**src/rtl/thread_scheduler_4way.sv**
```systemverilog
// Round-robin issue scheduler for a 4-thread fine-grained multithreaded core.
// Skips inactive, stalled, halting or cooling threads; outputs are registered.
module thread_scheduler_4way #(
  parameter int MIN_GAP = 4,
  parameter int CNT_W   = 3
) (
  input  logic       clk,
  input  logic       rst,
  input  logic       en,
  input  logic [3:0] thread_start,
  input  logic [3:0] thread_halt,
  input  logic [3:0] thread_stall,
  output logic       issue_valid,
  output logic [1:0] tid,
  output logic [3:0] active,
  output logic       all_idle
);

  logic [CNT_W-1:0] cool [4];
  logic [1:0]       last;
  logic [3:0]       elig;
  logic [1:0]       sel;
  logic [1:0]       cand;
  logic             found;
  logic             do_issue;

  always_comb begin
    for (int i = 0; i < 4; i++) begin
      elig[i] = active[i] & ~thread_stall[i] & ~thread_halt[i] & (cool[i] == '0);
    end
  end

  // Search starts one past the last issued thread and wraps around.
  always_comb begin
    sel   = '0;
    cand  = '0;
    found = 1'b0;
    for (int k = 1; k <= 4; k++) begin
      cand = last + 2'(k);
      if (!found && elig[cand]) begin
        sel   = cand;
        found = 1'b1;
      end
    end
  end

  assign do_issue = en & found;
  assign all_idle = ~|active;

  always_ff @(posedge clk) begin
    if (!rst) begin
      active      <= '0;
      last        <= 2'd3;
      issue_valid <= 1'b0;
      tid         <= '0;
      for (int i = 0; i < 4; i++) cool[i] <= '0;
    end else begin
      issue_valid <= do_issue;
      if (do_issue) begin
        tid  <= sel;
        last <= sel;
      end
      // Start/halt clear the gap window; halt wins over a simultaneous start.
      for (int i = 0; i < 4; i++) begin
        if (thread_halt[i]) begin
          active[i] <= 1'b0;
          cool[i]   <= '0;
        end else if (thread_start[i]) begin
          active[i] <= 1'b1;
          cool[i]   <= '0;
        end else if (do_issue && sel == 2'(i)) begin
          cool[i] <= CNT_W'(MIN_GAP - 1);
        end else if (cool[i] != '0) begin
          cool[i] <= cool[i] - CNT_W'(1);
        end
      end
    end
  end

endmodule

```
**config.mk**
```make
export PLATFORM = ihp-sg13g2
export DESIGN_NAME = thread_scheduler_4way
export DESIGN_NICKNAME = d
export VERILOG_FILES = /design/src/rtl/thread_scheduler_4way.sv
export SDC_FILE = /design/constraint.sdc
export NUM_CORES = 1
export LEC_CHECK = 0
export BUFFER_PORTS_ARGS = -buffer_cell sg13g2_buf_2
export CAP_MARGIN = 20
export CORE_AREA = 18 18 81 84
export CTS_BUF_LIST = sg13g2_buf_2 sg13g2_buf_4 sg13g2_buf_8
export CTS_CLUSTER_DIAMETER = 150
export CTS_CLUSTER_SIZE = 7
export DETAILED_ROUTE_END_ITERATION = 10
export DIE_AREA = 0 0 99 102
export GPL_TIMING_DRIVEN = 0
export MAX_ROUTING_LAYER = Metal4
export PLACE_DENSITY = 0.77
export SYNTH_ARGS = -nofsm -noshare
export SYNTH_HDL_FRONTEND = slang
export SYNTH_SLANG_ARGS = --single-unit
```
**constraint.sdc**
```tcl
create_clock -name clk -period 3.75 [get_ports clk]
set_input_delay 0.375 -clock clk [delete_from_list [all_inputs] [get_ports clk]]
set_output_delay 0.375 -clock clk [all_outputs]
set_load 0.005 [all_outputs]
```
# Word level (Yosys, flattened, before mapping)
# Memories as Yosys holds them, arrays and structs flattened.
# Cells that the tools add are included.
# W data, S select, Z words.
# totals
output_inout_bits	8
wordCells	190
input_bits	15
mem_bits_rw	12
memories	1
ff_bits	9
# mem_list
memory	words	word_bits	read_ports	rd_ports_with_merged_regs	wr	line	rtl
cool	4	3	4	0	4	19	logic [CNT_W-1:0] cool [4];
# classes
n_reduce_logical	25
muxes	105
bitwise_logic	38
magnitude_cmp	4
eq_ne	3
addsub	7
# ops
cell	n
$mux W1	81
$mux W3	16
$or A1 B1 Y1	16
$and A1 B1 Y1	13
$logic_not A3 Y1	4
$lt A2 B3 Y1 const B	4
$reduce_bool A3 Y1	4
$sub A3 B1 Y3 const B	4
$not A1 Y1	9
$bmux W1 S2	4
$mux W2	4
$reduce_or A2 Y1	4
$logic_and A1 B1 Y1	7
$add A2 B2 Y2 const B	2
$eq A2 B2 Y1 const B	2
$logic_not A1 Y1	4
$reduce_or A4 Y1	1
$add A2 B1 Y2 const B	1
$eq A2 B1 Y1 const B	1
$logic_not A2 Y1	1

# Longest topological paths before layout
# Gate-level depths: netlist (run 1).
# logic_depth
depth_word	25
depth_mapped	6
mapped_depth_nobuf	6

# Worst setup path after synthesis (run 1)
# Ideal clock, no wire load.
# synth_path
kind	input -> register
from	input thread_stall[1]
to	memory cool[0][0]
setup_slack_ps	2402
setup_ps	116
t_arrival_ps	1232
cell_stages	6
required_ps	3634
path_cell_list	nor4_2 a22oi_1 nor4_2 o21ai_1 nor4_2 or2_1
# synth_rtl
element	line	rtl
from (decl)	12	input logic [3:0] thread_stall,
to (decl)	19	

==> results of run 1 <==
-- power by group --
part / internal, mW / switching [mW]
clock: 0.0290 / 0.0502
sequential: 0.303 / 0.00273
combinational: 0.0122 / 0.0161
total: 0.344 / 0.0691
-- worst max-delay path: stages (launching register included) --
cell	delay [ps]
dfrbpq_1	240
nor4_2	240
a22oi_1	210
nor4_2	170
o21ai_1	150
nor4_2	180
or2_1	120
-- cells in the mapped netlist (all sizes together) --
cell type	n
a21oi	10
a22oi	3
and2	1
and4	1
dfrbpq	21
inv	10
mux2	1
nand2	8
nand2b	6
nand3	1
nand3b	2
nand4	1
nor2	11
nor2b	4
nor3	11
nor4	10
o21ai	14
or2	4
or3	2
or4	3
tiehi	1
-- cell type report --
cell class / count / share of cell area [%]
sequential: 21 / 42.0
multi-input combinational: 93 / 38.9
timing repair buffer: 22 / 8.15
tie: 21 / 6.22
inverter: 10 / 2.22
clock buffer: 5 / 1.85
clock inverter: 3 / 0.667
-- cells by family (layout without fill, tap and decap cells) --
family | Yosys count | after routing
other | 1 | 21
and+or+nand+nor | 65 | 65
buffers and inverters | 10 | 40
muxes | 1 | 1
DFF | 21 | 21
AOI/OAI and AO/OA | 27 | 27
-- layer usage --
layer | vias up | wire length [um] | global-route usage (%)
Metal5 | - | 0 | -
Metal4 | 0 | 91 | 0
Metal3 | 14 | 1390 | 7.51
Metal2 | 431 | 2120 | 15.3
Metal1 | 539 | - | -
-- registers in the layout, indices dropped and copies added, names as in the netlist --
register and count:
active 4, cool 12, issue_valid 1, last 2, tid 2
-- worst max-delay path by stage --
| stage | from | endpoint | cells after the start |
|---|---|---|---|
| finish | cool[1][1] | cool[0][0] | 6 |
| global route | cool[1][1] | cool[0][0] | 6 |
| CTS | cool[1][1] | cool[0][0] | 6 |
| detailed placement | thread_stall[1] | cool[0][0] | 7 |
| global placement | thread_stall[1] | cool[0][1] | 7 |
| floorplan | thread_stall[1] | cool[0][0] | 6 |
-- per-stage QoR --
stage	cells	setup slack (ps)	area [um^2]	util, %	power, mW
global route	175	2200	2450	61.1	0.427
floorplan	145	2400	2190	-	0.325
finish	175	2330	2450	61.1	0.413
CTS	175	2330	2450	61.1	0.415
global placement	167	2190	2390	59.5	0.339
detailed placement	167	2160	2390	59.5	0.339
==> impl_results.md, run 1 <==
- Most frequent cells in the layout: 27 x buf_2, 21 x dfrbpq_1, 21 x tiehi, 14 x o21ai_1, 13 x inv_1
- Yosys warns: 1
- WHS: roughly 300 ps
- Vias per cell: 5.62
- Clock root buffer: buf_2
- Peak supply drop: a little over 800 uV
- Hold-fix buffers, CTS: 0
- Die extent in y: 102 um
- Total track usage: 7.60%
- Maximum clock frequency: between 700 and 800 MHz
- # Post-CTS Setup Buffers: 0
- Unique cell type count in the Yosys netlist: 24
- Core area: 4010 um^2
- Initial antenna violation count: 0
- Max-slew violations: 0
- Largest family of logic cells by synthesized area: simple AND/OR/NAND/NOR gates
- Hold path start: tid[1]
- Routed WL per cell: 20.6 um
- I/O pin cnt: 23
- Post-synthesis area per instance: 16.3 um^2
- Leakage: 107 nW
- Worst rel slew slack: 86.8%
- Vias in the first global route: 1008
- TritonCTS Buffers: 5
- Max-fanout violation count: 0
- Sequential area share after synthesis: 50.4%
- Worst R2R Start: cool[1][1]
- Clk_skew: about 7.3 ps
- #FFs+latches synth: 21
- FF-to-FF End: cool[0][0]
- # diodes: 0
- ANT nets after route: 0
- Routed via count: 984
- Final-report hold violation count: 0
- First drt pass iteration count: 4
- DRC errors left: 0
- Mapped Cells: 125
- Nets: 189
- Reg2Reg Depth: 6
- Synth Cell Area: 2040 um^2
- Worst Hold Depth: 2
- WP data required: 3840 ps
- Clock H-tree levels: 2
- Die area: 10100 um^2
- Tapcells: 0
- Hold endpoint: tid[1]
- Gpl congestion: 0.606
- Worst Tran Pin Value: 331 ps
- Multiplexer share of the synthesized area: 0.888%
- CP Launch Type: register
- HPWL after DPL: 2830 um
- Top area cells in the synthesized netlist: dfrbpq_1 50%, nor4_2 6.4%, o21ai_1 6.2%
- Area of the multi-input gates: 953 um^2
- Share of cells above drive strength 1: 20.0%
- CP Max Fanout: 5
- Final period demand of the worst path: 1420 ps
- Cell taking the most area after synthesis: dfrbpq_1
- Worst-skew pair later-pin latency: 210 ps
- Final period utilization: 37.8%
- FP Rows: 17
- Kind of critical path: reg2reg
- MaxCap Viol Count: 0
- Clk sinks: 21
- Setup TNS: 0 ps
- Clock Tree Buf Depth: 2
- Fillers: 214
- CTS tree: done
- 1st-iter DRT viols: 43
- Grt total ovfl: 0
- First-pass GRT wire length: approximately 6000 um
- XOR/XNOR Fraction of Synth Area: 0%
- Setup violators final: 0
- Initial Util: 51.0%
- Die width: 99 um
- Most common cell after layout, fill and taps aside: buf_2
- IO buf count: 22
- Post-Route WL: 3600 um
- Compound-Gate Fraction of Synth Area: about 13%
- Synthesis-to-layout area growth: 19.9%
- Register-to-Register Setup Slack: 2330 ps
- WP data arrival: between 1500 and 2000 ps
- Simple-gate area share of the yosys netlist: between 30 and 40%
- Clock slew at reported path FFs: 70 ps
- Sequential cell area: 1030 um^2
- Hold Path Class: reg2reg
- Status: finished, final reports clean
- RSZ-0062 raised after global routing: no
- PD cells: ~170 nW/um^2
- Critical path endpoint category: register
- Post-CTS sizing: 0
- Area share of the largest cell type after synthesis: 50.4%
- Largest net degree at the start of global routing: 9
No activity file was read; power rests on OpenSTA's default activity.
==> inputs of run 2 (changes only) <==
--- a/config.mk
+++ b/config.mk
@@ -7,15 +7,14 @@
 export LEC_CHECK = 0
 export BUFFER_PORTS_ARGS = -buffer_cell sg13g2_buf_2
 export CAP_MARGIN = 20
-export CORE_AREA = 18 18 81 84
+export CORE_UTILIZATION = 51
 export CTS_BUF_LIST = sg13g2_buf_2 sg13g2_buf_4 sg13g2_buf_8
 export CTS_CLUSTER_DIAMETER = 150
 export CTS_CLUSTER_SIZE = 7
 export DETAILED_ROUTE_END_ITERATION = 10
-export DIE_AREA = 0 0 99 102
 export GPL_TIMING_DRIVEN = 0
 export MAX_ROUTING_LAYER = Metal4
-export PLACE_DENSITY = 0.77
+export PLACE_DENSITY = 0.78
 export SYNTH_ARGS = -nofsm -noshare
 export SYNTH_HDL_FRONTEND = slang
 export SYNTH_SLANG_ARGS = --single-unit
==> constraint.sdc (replaced) <==
create_clock -name clk -period 1.3 [get_ports clk]
set_input_delay 0.13 -clock clk [delete_from_list [all_inputs] [get_ports clk]]
set_output_delay 0.13 -clock clk [all_outputs]
set_load 0.005 [all_outputs]
==> run 2 against run 1 <==
Combinational power rose to 3.4 times the previous value. Via count is 14% higher. First-iteration DRC count rose to 2.8 times the previous value. Critical endpoint is now cool[3][1]. Critical path type unchanged. Worst hold slack worse by 230 ps. Routed wire length grew 11%. Non-clock buffer count increased by 22. The run now ends with negative setup slack unresolved. Power grew to 2.9 times the previous value. Sequential power rose to 2.9 times the previous value. Critical path depth up 2. Highest routed layer unchanged. Largest cell class unchanged. Clock skew decreased by 1.1 ps. Clock power rose to 2.8 times the previous value. Largest power group unchanged.
==> impl_results.md, run 2 (synthesis results as in run 1) <==
- Vias per cell: 5.70
- Setup violators final: 4
- Tapcells: 0
- Clock Tree Buf Depth: 2
- Routed via count: roughly 1100
- Hold Path Class: in2reg
- Failing checks: negative setup slack
- Initial antenna violation count: 0
- IO buf count: 22
- ANT nets after route: 0
- Crit path max-delay cell type: or4_2
- Most frequent cells in the layout: 30 x buf_2, 21 x tiehi, 18 x dfrbpq_1, 17 x buf_1, 14 x o21ai_1
- Clock H-tree levels: 2
- Final period demand of the worst path: 1330 ps
- Kind of critical path: reg2reg
- Core area: approximately 3800 um^2
- Top Layer Used: Metal4
- Final instance area: 2660 um^2
- Clock slew at reported path FFs: 60 ps
- Die width: 98.3 um
- CP peak stage delay: 230 ps
- Status: finished, violations left
- Share of cells above drive strength 1: 23.4%
- Critical path endpoint category: register
- Maximum clock frequency: about 750 MHz
- Max-slew violations: 0
- Final-report hold violation count: 0
- Worst-skew pair later-pin latency: 200 ps
- Die extent in y: between 90 and 100 um
- Grt total ovfl: 0
- Post-DP Area: 2390 um^2
- CTS tree: done
- Largest regs: cool x12, active x4
- Design Power: between 1 and 1.5 mW
- WP data arrival: 1410 ps
- First drt pass iteration count: 4
- First-pass GRT wire length: 6210 um
- HPWL after DPL: 2870 um
- CP Launch Type: register
- Die area: 9660 um^2
- Peak supply drop: 5950 uV
- Setup WS post-layout: -25.2 ps
- Final period utilization: 102%
- # diodes: 0
- Gpl congestion: 0.589
- DR WL Metal3: 1430 um
- MaxCap Viol Count: 0
- Nets: 211
- DRT Metal2 WL: 2380 um
- Worst rel slew slack: 92.1%
- FP Rows: 16
- Clock root buffer: buf_2
- Largest Register: cool
- TritonCTS Buffers: 5
- Vias in the first global route: 1034
- WP data required: roughly 1400 ps
- PD cells: 452 nW/um^2
- Metal4 WL post-DR: 188 um
- Total track usage: 8.55%
- Initial Util: 53.7%
- Leakage: 84.8 nW
- Clk_skew: 6.15 ps
- Worst Tran Pin Value: 197 ps
- Post-Route WL: 4000 um
- RSZ-0062 raised after global routing: yes
- Max-fanout violation count: 0
- CP Max Fanout: 3
- Max FFs per register: 12
- Most common cell after layout, fill and taps aside: buf_2
- I/O pin cnt: 23
- Routed WL per cell: 20.3 um
- Synthesis-to-layout area growth: 30.3%
- 1st-iter DRT viols: 121
- Clk sinks: 21
- Largest net degree at the start of global routing: 9
- Critical Path, Cell by Cell: nor4_2, a22oi_1, buf_4, or4_2, nand3b_1, buf_1, buf_2, o21ai_1
- DRC errors left: 0
==> run 2: power by group <==
part,switching (mW),internal [mW]
logic,0.0520,0.0435
clock network,0.142,0.0837
registers,0.00740,0.875
==> run 2: area by class of cell <==
type,instances,area [um^2]
multi-input cells,93,971
clock inverters,3,16.3
inverters,10,54.4
fillers,184,1140
tie cells,21,152
flip-flops and latches,21,1030
repair buffers,44,388
clock buffers,5,45.4
==> run 2: per-layer routing <==
metal   GRT usage, %  up-vias
Metal2          17.7      482
Metal1             -      586
Metal3          8.01       54
Metal5             -        -
Metal4         0.104        0
==> run 2: per-stage QoR <==
step	instances	hold slack [ps]	setup slack [ps]	utilization, %	TNS [ps]
final	197	69.3	-25.2	70.0	-75.3
after detailed placement	167	276	-76.3	62.8	-285
after global placement	167	273	-42.9	62.8	-143
after floorplan	145	189	98.9	-	0
after global routing	197	39.6	-107	70.0	-783
after CTS	185	54.0	4.70	66.6	0
==> run 2: worst paths after layout <==
check	start	to	slack [ps]	cells after the start
setup / recovery	cool[1][0]	cool[3][1]	-30	8
hold / removal	thread_start[3]	cool[3][2]	70	2
setup reg to reg	cool[1][0]	cool[3][1]	-30	8
hold reg to reg	tid[1]	tid[1]	300	2
==> run 2: repair_timing <==
action | CTS | global route
hold endpoints to repair | 0 | 0
setup buffers | 10 | 12
setup endpoints to repair | 9 | 11
pin swaps | 6 | 20
hold buffers | 0 | 0
gates resized for setup | 1 | 6
gates cloned | 0 | 0
==> run 2: critical path, delay by kind of cell (launching register included) <==
kind | cells | cell delay [ps]
and+or+nand+nor | 3 | 520
buffers and inverters | 3 | 270
AOI/OAI and AO/OA | 2 | 210
DFF | 1 | 200
==> inputs of run 3 (changes only) <==
--- a/config.mk
+++ b/config.mk
@@ -7,14 +7,16 @@
 export LEC_CHECK = 0
 export BUFFER_PORTS_ARGS = -buffer_cell sg13g2_buf_2
 export CAP_MARGIN = 20
-export CORE_UTILIZATION = 51
+export CELL_PAD_IN_SITES_DETAIL_PLACEMENT = 1
+export CELL_PAD_IN_SITES_GLOBAL_PLACEMENT = 2
+export CORE_UTILIZATION = 33
 export CTS_BUF_LIST = sg13g2_buf_2 sg13g2_buf_4 sg13g2_buf_8
 export CTS_CLUSTER_DIAMETER = 150
 export CTS_CLUSTER_SIZE = 7
 export DETAILED_ROUTE_END_ITERATION = 10
 export GPL_TIMING_DRIVEN = 0
 export MAX_ROUTING_LAYER = Metal4
-export PLACE_DENSITY = 0.78
+export PLACE_DENSITY_LB_ADDON = 0.1
 export SYNTH_ARGS = -nofsm -noshare
 export SYNTH_HDL_FRONTEND = slang
 export SYNTH_SLANG_ARGS = --single-unit
==> run 3 against run 2 <==
The run now ends clean. Sequential cell count is the same. Maximum frequency grew 5.5%. Register-to-register slack gained 70 ps. Clock skew down 3.4 ps. Cell area rose by 1.2%. Utilization shrank 24 points. Clock power up 35%.
==> impl_results.md, run 3 (synthesis results as in run 1) <==
- Clock slew at reported path FFs: 40 ps
- CP Capture Point: cool[0][0]
- PD cells: roughly 480 nW/um^2
- Nets: 211
- Maximum clock frequency: 796 MHz
- Worst-skew pair later-pin latency: 190 ps
- Fillers: 432
- Die extent in y: 114 um
- Clk sinks: 21
- WP data required: roughly 1400 ps
- Total track usage: 6.67%
- Max-slew violations: 0
- Crit path max-delay cell type: dfrbpq_2
- Share of cells above drive strength 1: 25.9%
- RSZ-0062 raised after global routing: yes
- CP Launch Type: register
- Final period demand of the worst path: ~1300 ps
- Most frequent cells in the layout: 26 x buf_2, 21 x tiehi, 17 x buf_1, 16 x dfrbpq_1, 14 x o21ai_1
- 1st-iter DRT viols: 35
- FP Rows: 20
- HPWL after DPL: 3070 um
- Int Power: 1.07 mW
- Reg2Reg Depth: 9
- Grt peak-use layer: Metal2
- Largest regs: cool x12, active x4
- Worst Hold Depth: 2
- Register-to-Register Setup Slack: 40 ps
- Leakage: 194 nW
- CP Max Fanout: 4
- MaxCap Viol Count: 0
- Clk_skew: 2.73 ps
- Critical path depth: 9
- Largest Register: cool
- Metal2 Use GR: 11.2%
- ANT nets after route: 0
- Setup violators final: 0
- Worst Tran Pin Value: 171 ps
- Core area: between 5000 and 6000 um^2
- Die area: ~13000 um^2
- Kind of critical path: reg2reg
- Status: finished, final reports clean
- # diodes: 0
- Max-fanout violation count: 0
- Worst setup startpoint: cool[3][2]
- Max FFs per register: 12
- Hold-fix buffers, CTS: 0
- Worst R2R Start: cool[3][2]
- Sequential share of power: 68.9%
- Initial antenna violation count: 0
- I/O pin cnt: 23
- Setup TNS: 0 ps
- Combinational share of power: 7.4%
- TritonCTS Buffers: 5
- Tapcells: 0
- GR Util Metal4: 0%
- Design Power: 1.29 mW
- Metal3 Use GR: between 8 and 9%
- Peak supply drop: 1850 uV
- Die width: 114 um
- Hold path start: thread_start[3]
- Vias per cell: between 5 and 6
- Clock Tree Buf Depth: 2
- FF-to-FF End: cool[0][0]
- WP buf/inv: 3
- Clock H-tree levels: 2
- WP data arrival: 1340 ps
- First drt pass iteration count: 2
- Net switching power: roughly 0.21 mW
- Routed WL per cell: 20.7 um
- Vias in the first global route: between 1000 and 1500
- Most common cell after layout, fill and taps aside: buf_2
- Synthesis-to-layout area growth: 31.8%
- Grt total ovfl: 0
- Worst rel slew slack: 93.2%
- Hold Path Class: in2reg
- IO buf count: 22
- Largest net degree at the start of global routing: 9
- Critical path endpoint category: register
- DRC errors left: 0
- Post-Route WL: 4080 um
- Post-route insts no fill: between 150 and 200
- Final period utilization: 96.6%
- Clock share of power: 23.7%
- Cell family with most CP delay: simple AND/OR/NAND/NOR gates
- Initial Util: 34.5%
- Final-report hold violation count: 0
- CP peak stage delay: 200 ps
- Clock root buffer: buf_4
- First-pass GRT wire length: 6650 um
- Gpl congestion: 0.574
- Sw Ratio: 16.7%
- CTS tree: done
- Critical Path, Cell by Cell: nor4_2, buf_1, nand2_2, mux2_1, o21ai_1, buf_2, buf_1, nor4_2, or2_1
- Routed via count: roughly 1100
- Cell count after placement: roughly 170
-- run 3: power groups by stage --
stage               registers, mW  clock network [mW]  logic, mW
floorplan                   0.896                   0     0.0427
global placement            0.898                   0     0.0815
global route                0.888               0.348      0.108
CTS                         0.887               0.321     0.0902
detailed placement          0.898                   0     0.0827
finish                      0.888               0.305     0.0954
-- run 3: how the worst min path moves through the flow --
stage / to / slack (ps)
2_1_floorplan: cool[0][2] / 190
3_3_place_gp: cool[3][2] / 280
3_5_place_dp: cool[3][2] / 280
4_1_cts: cool[3][2] / 70
5_1_grt: cool[3][2] / 60
6_report: cool[3][2] / 80
-- run 3: area by class of cell --
class / instances / area [um^2] / share of cell area [%]
timing repair buffer: 44 / 374 / 13.9
tie: 21 / 152 / 5.66
clock inverter: 3 / 16.3 / 0.606
clock buffer: 5 / 72.6 / 2.70
sequential: 21 / 1040 / 38.5
multi-input combinational: 93 / 985 / 36.6
inverter: 10 / 54.4 / 2.02
-- run 3: through the flow --
step / utilization (%) / area [um^2] / hold WS [ps] / worst slack (ps)
after global routing: 45.5 / 2690 / 61.0 / -74.6
final: 45.5 / 2690 / 77.1 / 44.2
after CTS: 43.7 / 2590 / 69.6 / 4.80
after floorplan: - / 2190 / 189 / 98.9
after global placement: 40.4 / 2390 / 279 / -80.4
after detailed placement: 40.4 / 2390 / 280 / -111
-- run 3: timing repair --
item	CTS	global route
pin swaps	6	19
setup buffers	11	11
resized for setup	3	8
endpoints found under the setup margin	10	10
-- run 3: routing by layer --
layer | wire, um | up-vias | share of wire, %
Metal1 | - | 584 | -
Metal2 | 2190 | 473 | 54
Metal3 | 1850 | 8 | 45
Metal4 | 41 | 0 | 1.0
Metal5 | 0 | - | 0
